### src/rtl/tthbif_uart_rf.sv
// UART byte command decoder and lane tap-select register file for tthbif.
// Optional write acknowledge responses are enabled by defining TTHBIF_RF_WACK_EN.
module tthbif_uart_rf #(
    parameter int          NUM_LANES    = 1,
    parameter int          TIMEOUT_CLKS = 1000000,
    parameter logic [7:0]  ID_VALUE     = 8'hB1
) (
    input  logic                     clk_i,
    input  logic                     rst_ni,
    input  logic                     en_i,
    input  logic                     rx_data_valid_i,
    input  logic [7:0]               rx_data_i,
    input  logic                     tx_data_ready_i,
    output logic                     tx_data_valid_o,
    output logic [7:0]               tx_data_o,
    output logic [2*NUM_LANES-1:0]   comb_tap_sel_o,
    output logic [2*NUM_LANES-1:0]   flop_tap_sel_o
);

    localparam int CNT_W = (TIMEOUT_CLKS > 1) ? $clog2(TIMEOUT_CLKS) : 1;
    localparam logic [CNT_W-1:0] CNT_LAST = CNT_W'(TIMEOUT_CLKS - 1);

    localparam logic [6:0] ADDR_ID      = 7'h00;
    localparam logic [6:0] ADDR_STATUS  = 7'h01;
    localparam logic [6:0] ADDR_SCRATCH = 7'h02;
    localparam int         LANE_BASE    = 16;

    typedef enum logic [1:0] {
        IDLE,
        WAIT_DATA,
        SEND
    } state_t;

    state_t           state;
    logic [6:0]       addr_q;
    logic [CNT_W-1:0] cnt;
    logic [1:0]       status;
    logic [7:0]       scratch;
    logic [3:0]       lane_cfg [NUM_LANES];
    logic [7:0]       rd_data;

    // Read data is decoded straight from the incoming command byte so it can
    // be captured in the same cycle the command is accepted.
    always_comb begin
        // NOTE: every always_comb output gets a default first so no path leaves it unassigned (no latch).
        rd_data = 8'h00;
        case (rx_data_i[6:0])
            ADDR_ID:      rd_data = ID_VALUE;
            ADDR_STATUS:  rd_data = {6'b0, status};
            ADDR_SCRATCH: rd_data = scratch;
            default:      rd_data = 8'h00;
        endcase
        for (int n = 0; n < NUM_LANES; n++) begin
            if (rx_data_i[6:0] == 7'(LANE_BASE + n)) rd_data = {4'h0, lane_cfg[n]};
        end
    end

`ifdef TTHBIF_RF_WACK_EN
    localparam logic [7:0] RESP_ACK = 8'h06;
    localparam logic [7:0] RESP_NAK = 8'h15;

    logic wr_mapped;

    always_comb begin
        wr_mapped = (addr_q == ADDR_ID) || (addr_q == ADDR_STATUS) || (addr_q == ADDR_SCRATCH);
        for (int n = 0; n < NUM_LANES; n++) begin
            if (addr_q == 7'(LANE_BASE + n)) wr_mapped = 1'b1;
        end
    end
`endif

    always_ff @(posedge clk_i or negedge rst_ni) begin
        if (!rst_ni) begin
            // NOTE: sequential state uses non-blocking (<=) so all flops update together at the edge.
            state           <= IDLE;
            tx_data_valid_o <= 1'b0;
            tx_data_o       <= 8'h00;
            addr_q          <= 7'h00;
            cnt             <= '0;
            status          <= 2'b00;
            scratch         <= 8'h00;
            // NOTE: lane_cfg is a small flop array with a defined reset value, not a RAM, so it is reset here.
            for (int n = 0; n < NUM_LANES; n++) lane_cfg[n] <= 4'hF;
        end else if (!en_i) begin
            state           <= IDLE;
            tx_data_valid_o <= 1'b0;
        end else begin
            case (state)
                IDLE: begin
                    if (rx_data_valid_i) begin
                        if (rx_data_i[7]) begin
                            addr_q <= rx_data_i[6:0];
                            cnt    <= '0;
                            state  <= WAIT_DATA;
                        end else begin
                            tx_data_o       <= rd_data;
                            tx_data_valid_o <= 1'b1;
                            state           <= SEND;
                        end
                    end
                end

                WAIT_DATA: begin
                    // A data byte in the expiry cycle takes priority over the timeout.
                    if (rx_data_valid_i) begin
                        if (addr_q == ADDR_STATUS)  status  <= status & ~rx_data_i[1:0];
                        if (addr_q == ADDR_SCRATCH) scratch <= rx_data_i;
                        for (int n = 0; n < NUM_LANES; n++) begin
                            if (addr_q == 7'(LANE_BASE + n)) lane_cfg[n] <= rx_data_i[3:0];
                        end
`ifdef TTHBIF_RF_WACK_EN
                        tx_data_o       <= wr_mapped ? RESP_ACK : RESP_NAK;
                        tx_data_valid_o <= 1'b1;
                        state           <= SEND;
`else
                        state           <= IDLE;
`endif
                    end else if (cnt == CNT_LAST) begin
                        status[1] <= 1'b1;
                        state     <= IDLE;
                    end else begin
                        cnt <= cnt + CNT_W'(1);
                    end
                end

                SEND: begin
                    if (rx_data_valid_i) status[0] <= 1'b1;
                    if (tx_data_ready_i) begin
                        tx_data_valid_o <= 1'b0;
                        state           <= IDLE;
                    end
                end

                default: state <= IDLE;
            endcase
        end
    end

    for (genvar n = 0; n < NUM_LANES; n++) begin : g_taps
        assign comb_tap_sel_o[2*n +: 2] = lane_cfg[n][1:0];
        assign flop_tap_sel_o[2*n +: 2] = lane_cfg[n][3:2];
    end

endmodule

### config.mk
export PLATFORM = asap7
export DESIGN_NAME = tthbif_uart_rf
export DESIGN_NICKNAME = d
export VERILOG_FILES = /design/src/rtl/tthbif_uart_rf.sv
export SDC_FILE = /design/constraint.sdc
export NUM_CORES = 1
export LEC_CHECK = 0
export BUFFER_PORTS_ARGS = -buffer_cell BUFx2_ASAP7_75t_R
export CAP_MARGIN = 20
export CORE_AREA = 1 1 10.6 9.9
export CORNER = TC
export DETAILED_ROUTE_END_ITERATION = 12
export DIE_AREA = 0 0 11.6 10.9
export PLACE_DENSITY = 0.81
export SLEW_MARGIN = 20
export SYNTH_ARGS = -nofsm -noshare
export SYNTH_HDL_FRONTEND = slang
export SYNTH_SLANG_ARGS = --single-unit
export TNS_END_PERCENT = 50
### constraint.sdc
# times in ps, capacitances in fF
create_clock -name clk_i -period 330 [get_ports clk_i]
set_clock_uncertainty 10 [all_clocks]
set_input_delay 33 -clock clk_i [delete_from_list [all_inputs] [get_ports clk_i]]
set_output_delay 33 -clock clk_i [all_outputs]
set_load 10 [all_outputs]
# ---- Yosys cells after proc, flatten, opt, wreduce, memory -nomap -nowiden
# Cells that the tools add are included.
dict set report op_classes {
  eq_ne 22
  n_reduce_logical 14
  n_bitwise 3
  n_mux 25
  add_sub_neg 1
}
# cell n
set ops {}
lappend ops {{$mux W20} 4}
lappend ops {{$pmux W20 S2} 1}
lappend ops {{$pmux W8 S3} 1}
lappend ops {{$reduce_and A4 Y1} 6}
lappend ops {{$add A20 B1 Y20 const B} 1}
lappend ops {{$eq A20 B20 Y1 const B} 1}
lappend ops {{$eq A7 B1 Y1 const B} 2}
lappend ops {{$eq A7 B2 Y1 const B} 2}
lappend ops {{$eq A7 B5 Y1 const B} 2}
lappend ops {{$mux W2} 7}
lappend ops {{$ne A2 B2 Y1 const B} 7}
lappend ops {{$ne A3 B3 Y1 const B} 3}
lappend ops {{$mux W1} 8}
lappend ops {{$mux W8} 1}
lappend ops {{$logic_not A7 Y1} 1}
lappend ops {{$pmux W2 S3} 1}
lappend ops {{$reduce_and A6 Y1} 1}
lappend ops {{$reduce_bool A2 Y1} 3}
lappend ops {{$reduce_and A5 Y1} 1}
lappend ops {{$ne A4 B4 Y1 const B} 1}
lappend ops {{$pmux W1 S2} 2}
lappend ops {{$ne A3 B1 Y1 const B} 1}
lappend ops {{$reduce_and A3 Y1} 1}
lappend ops {{$and A2 B2 Y2} 1}
lappend ops {{6 further kinds} 6}
dict set report word_totals {
  reg_bits 52
  wordCells 74
  output_inout_bits 13
  in_bits 13
}

# ---- Logic depth before layout (Yosys ltp)
dict set report logic_depth {
  depth_word 5
  depth_mapped 8
  depth_no_buf 6
}

# ---- Least setup slack after synthesis
# OpenSTA, ideal clock, no wires.
dict set report synth_timing {
  path_type {reg2reg}
  startpoint {register cnt[5]}
  endpoint {register cnt[18]}
  arrival_time_ps 278.6
  setup_slack_ps 13.1
  t_required_ps 291.7
  path_stages_with_launch 7
  path_buffers 1
  setup_ps 28.3
  synth_period_minus_slack_ps 316.9
  cell_sequence {DFFASRHQNx1 > OR5x1 > OR2x2 > OR4x1 > BUFx6f > OA211x2 > OAI22x1}
}
dict set report synth_via {
  elab_chain_cells 4
  elab_cells_between_ends 7
  cone_classes {add/sub: 1; eq/ne: 2; mux: 3; reduce/logical: 1}
}
# element line
set synth_rtl {}
lappend synth_rtl {{start, declared} 36} ;# logic [CNT_W-1:0] cnt;
lappend synth_rtl {{start signal, assigned} 122} ;# cnt <= cnt + CNT_W'(1);
lappend synth_rtl {{$add A20 B1 Y20} 122}
lappend synth_rtl {{$mux W20} 118} ;# end else if (cnt == CNT_LAST) begin
lappend synth_rtl {{$mux W20} 105} ;# if (rx_data_valid_i) begin
lappend synth_rtl {{$pmux W20 S2} 88} ;# case (state)
# Several ways; a longest one is shown, not always the timed one. The select of a mux whose other input is x is not followed.
# A chain may end at the register's enable or synchronous reset.

# ---- Worst setup path in the final report
dict set report layout_timing {
  startpoint {register cnt[12]}
  endpoint {register cnt[4]}
}
dict set report layout_via {
  elab_chain_cells 3
}
# element line
set layout_rtl {}
lappend layout_rtl {{$eq A20 B20 Y1} 118}
lappend layout_rtl {{$ne A2 B2 Y1 (no source line)} n/a}
lappend layout_rtl {{$reduce_and A6 Y1 (no source line)} n/a}
# No other way between the ends.

==> results.json <==
{
  "outcome": "complete, no violations",
  "start_util_pct": 53.0,
  "cts_buffers": 5,
  "pre_cts_slack_ps": 14.4,
  "dp_hpwl_um": 626,
  "cp.arrival_ps": 351,
  "slew_violations": 0,
  "rsz0062_at_grt": "no",
  "ant_nets": 0,
  "die_h_um": 10.9,
  "tns_ps": 0,
  "io_pins": 26,
  "firstDrtPassIters": 4,
  "netlist_instances": 316,
  "ys_seq_elements": 52,
  "die_x_um": 11.6,
  "synth.avg_cell_area_um2": 0.138,
  "r2r_slack_ps": 11,
  "crit_fanout": 7,
  "synth_fa_ha_area_share_pct": 0,
  "fin_util_pct": 63.2,
  "syn_area_um2": 43.7,
  "synth-simple-area-share_pct": 28.5,
  "max_freq_mhz": 3140,
  "synthFlopType": "DFFASRHQNx1",
  "wl_m3_um": 412,
  "power.leakage_uw": 0.0376,
  "grt_pass1_vias": 3081,
  "grtUsageTotal_pct": 8.40,
  "cts_tree": "done",
  "yosys_warnings": 1,
  "drc": 0,
  "drive_gt1_share_pct": 27.7,
  "synth_cell_types": 31,
  "ys_seq_area_share_pct": 45.1,
  "cts_root_buffer": "BUFx2",
  "irDropWorstVdd_v": 0.00276,
  "timing.final.ws_setup_ps": 11.3,
  "antenna_cells": 0,
  "p_per_area_nw_per_um2": 7880,
  "synth_compound_area_share_pct": 18.4,
  "setup_viol": 0,
  "via_per_inst": 6.92,
  "synth_comb_area_leader": "simple AND/OR/NAND/NOR gates",
  "grt-ovfl-total": 0,
  "slew_headroom_pct": 50.1,
  "async_reset_ff_share_pct": 100,
  "endpoint_kind": "flip-flop",
  "wl_um": 859,
  "start_kind": "flip-flop",
  "cp.required_ps": 362,
  "grt_max_degree": 34,
  "wl_m2_um": 317,
  "maxCapViolations": 0,
  "grt_pass1_wl_um": 1420,
  "path_clk_slew_ps": 50,
  "cts_max_level": 2,
  "portBuffers": 25,
  "grt.busiest_layer": "M2",
  "clk_latency_ps": 60,
  "hold_path.class": "input port to flip-flop",
  "nNetsFinal": 434,
  "dieArea_um2": 126,
  "vias": 3361,
  "power_uw": 411,
  "period_share_pct": 96.6,
  "m2_usage_pct": 21.2,
  "grtUsagem3_pct": 16.0,
  "critPathKind": "flip-flop to flip-flop",
  "num_rows": 32,
  "finalHoldViolCount": 0,
  "period_minus_slack_ps": 319,
  "synth-xor-area-share_pct": 0,
  "cts_max_path_buffers": 2,
  "post-cts-setup-buffer-count": 0,
  "areaGrowthSynthToFinish_pct": 19.3,
  "clock-sinks": 52,
  "worst_pin_slew_ps": 160,
  "grtUsagem4_pct": 2.15,
  "place.gp.congestion": 0.579,
  "drt-initial-drc-count": 91,
  "coreArea_um2": 82.6,
  "wire_per_inst_um": 1.77,
  "m4_length_um": 109
}
==> final timing paths <==
| path | startpoint | end | cells after the start |
|---|---|---|---|
| worst min-delay path | rx_data_i[0] | scratch[0] | 3 |
| min in group asynchronous | rst_ni | scratch[2] | 3 |
| worst min register to register | tx_data_o[6] | tx_data_o[6] | 1 |
| max in group asynchronous | rst_ni | cnt[7] | 4 |
| worst max register to register | cnt[12] | cnt[4] | 6 |
| worst max-delay path | cnt[12] | cnt[4] | 6 |
==> state kept, by name, indices dropped and copies added, names as in the netlist <==
signal / count
cnt: 20
scratch: 8
tx_data_o: 8
addr_q: 7
lane_cfg: 4
state: 2
status: 2
tx_data_valid_o: 1
==> synth_stat cells (7+ instances only) <==
library cell,n,area [um^2]
DFFASRHQNx1,52,19.7
INVx1,40,1.75
NAND2x1,29,2.54
OR3x1,24,2.10
NOR2x1,18,1.57
OA21x2,18,1.84
AO21x1,13,1.14
BUFx2,13,0.948
AND3x1,11,0.962
OAI21x1,11,1.28
OR4x1,11,1.12
AND4x1,9,0.919
OR5x1,8,0.933
OR2x2,7,0.612
==> placed cells by master, fill, tap and decap left out, types with 3 or more instances in the layout <==
master and count:
OR3x1 24, OR4x1 11, TIEHIx1 52, OR5x1 8, AOI22x1 6, AOI21x1 6, BUFx3 20, AND5x1 5
AND3x1 11, OA21x2 18, NOR2x1 18, BUFx2 51, OAI22x1 4, NAND3x1 3, OA211x2 6, DFFASRHQNx1 52
NAND2x1 28, OAI21x1 11, AND4x1 9, INVx1 40, AND2x2 6, AO21x1 13, OR2x2 7
==> where the power goes <==
group	switching (uW)	internal, uW
sequential	18.6	167
combinational	82.9	50.7
clock	63.2	28.8
total	165	247
==> cells by family (layout without fill, tap and decap cells) <==
logic type | Yosys count | after routing
other | 1 | 52
AND/OR/NAND/NOR | 132 | 132
flip-flops | 52 | 52
AO/OA/AOI/OAI | 70 | 70
buffers and inverters | 61 | 116
==> worst max-delay path, cell delays in order, from the launching register on <==
cell         delay [ps]
DFFASRHQNx1          83
INVx1                18
OR5x1                53
OR4x1                62
BUFx3                35
AND3x1               25
AOI21x1              14
==> area by class of cell <==
type	count	area (um^2)
clock buffer	6	0.539
clock inverter	2	0.175
fill	415	30.4
inverter	41	1.82
multi-input combinational	202	20.5
sequential	52	19.7
tap	64	1.87
tie	52	2.27
timing repair buffer	67	5.25
==> metrics by stage <==
step                hold WS (ps)  cells  cell area [um^2]
CTS                        0.170    484              52.0
detailed placement          47.2    457              49.9
global placement            46.3    457              49.9
floorplan                  -3.67    367              46.0
finish                      1.61    486              52.2
global route               0.111    486              52.2
==> routing by layer <==
metal / share of wire, % / vias up
M3: 48 / 238
M2: 37 / 1835
M7: 0 / -
M1: - / 1259
M4: 13 / 29
M5: 2.3 / 0
M6: 0 / 0
==> timing repair <==
item	4_1_cts	5_1_grt
setup endpoints to repair	0	1
hold buffers	19	2
hold endpoints to repair	50	3
gates resized for setup	0	1
(Power assumes the default switching activity.)
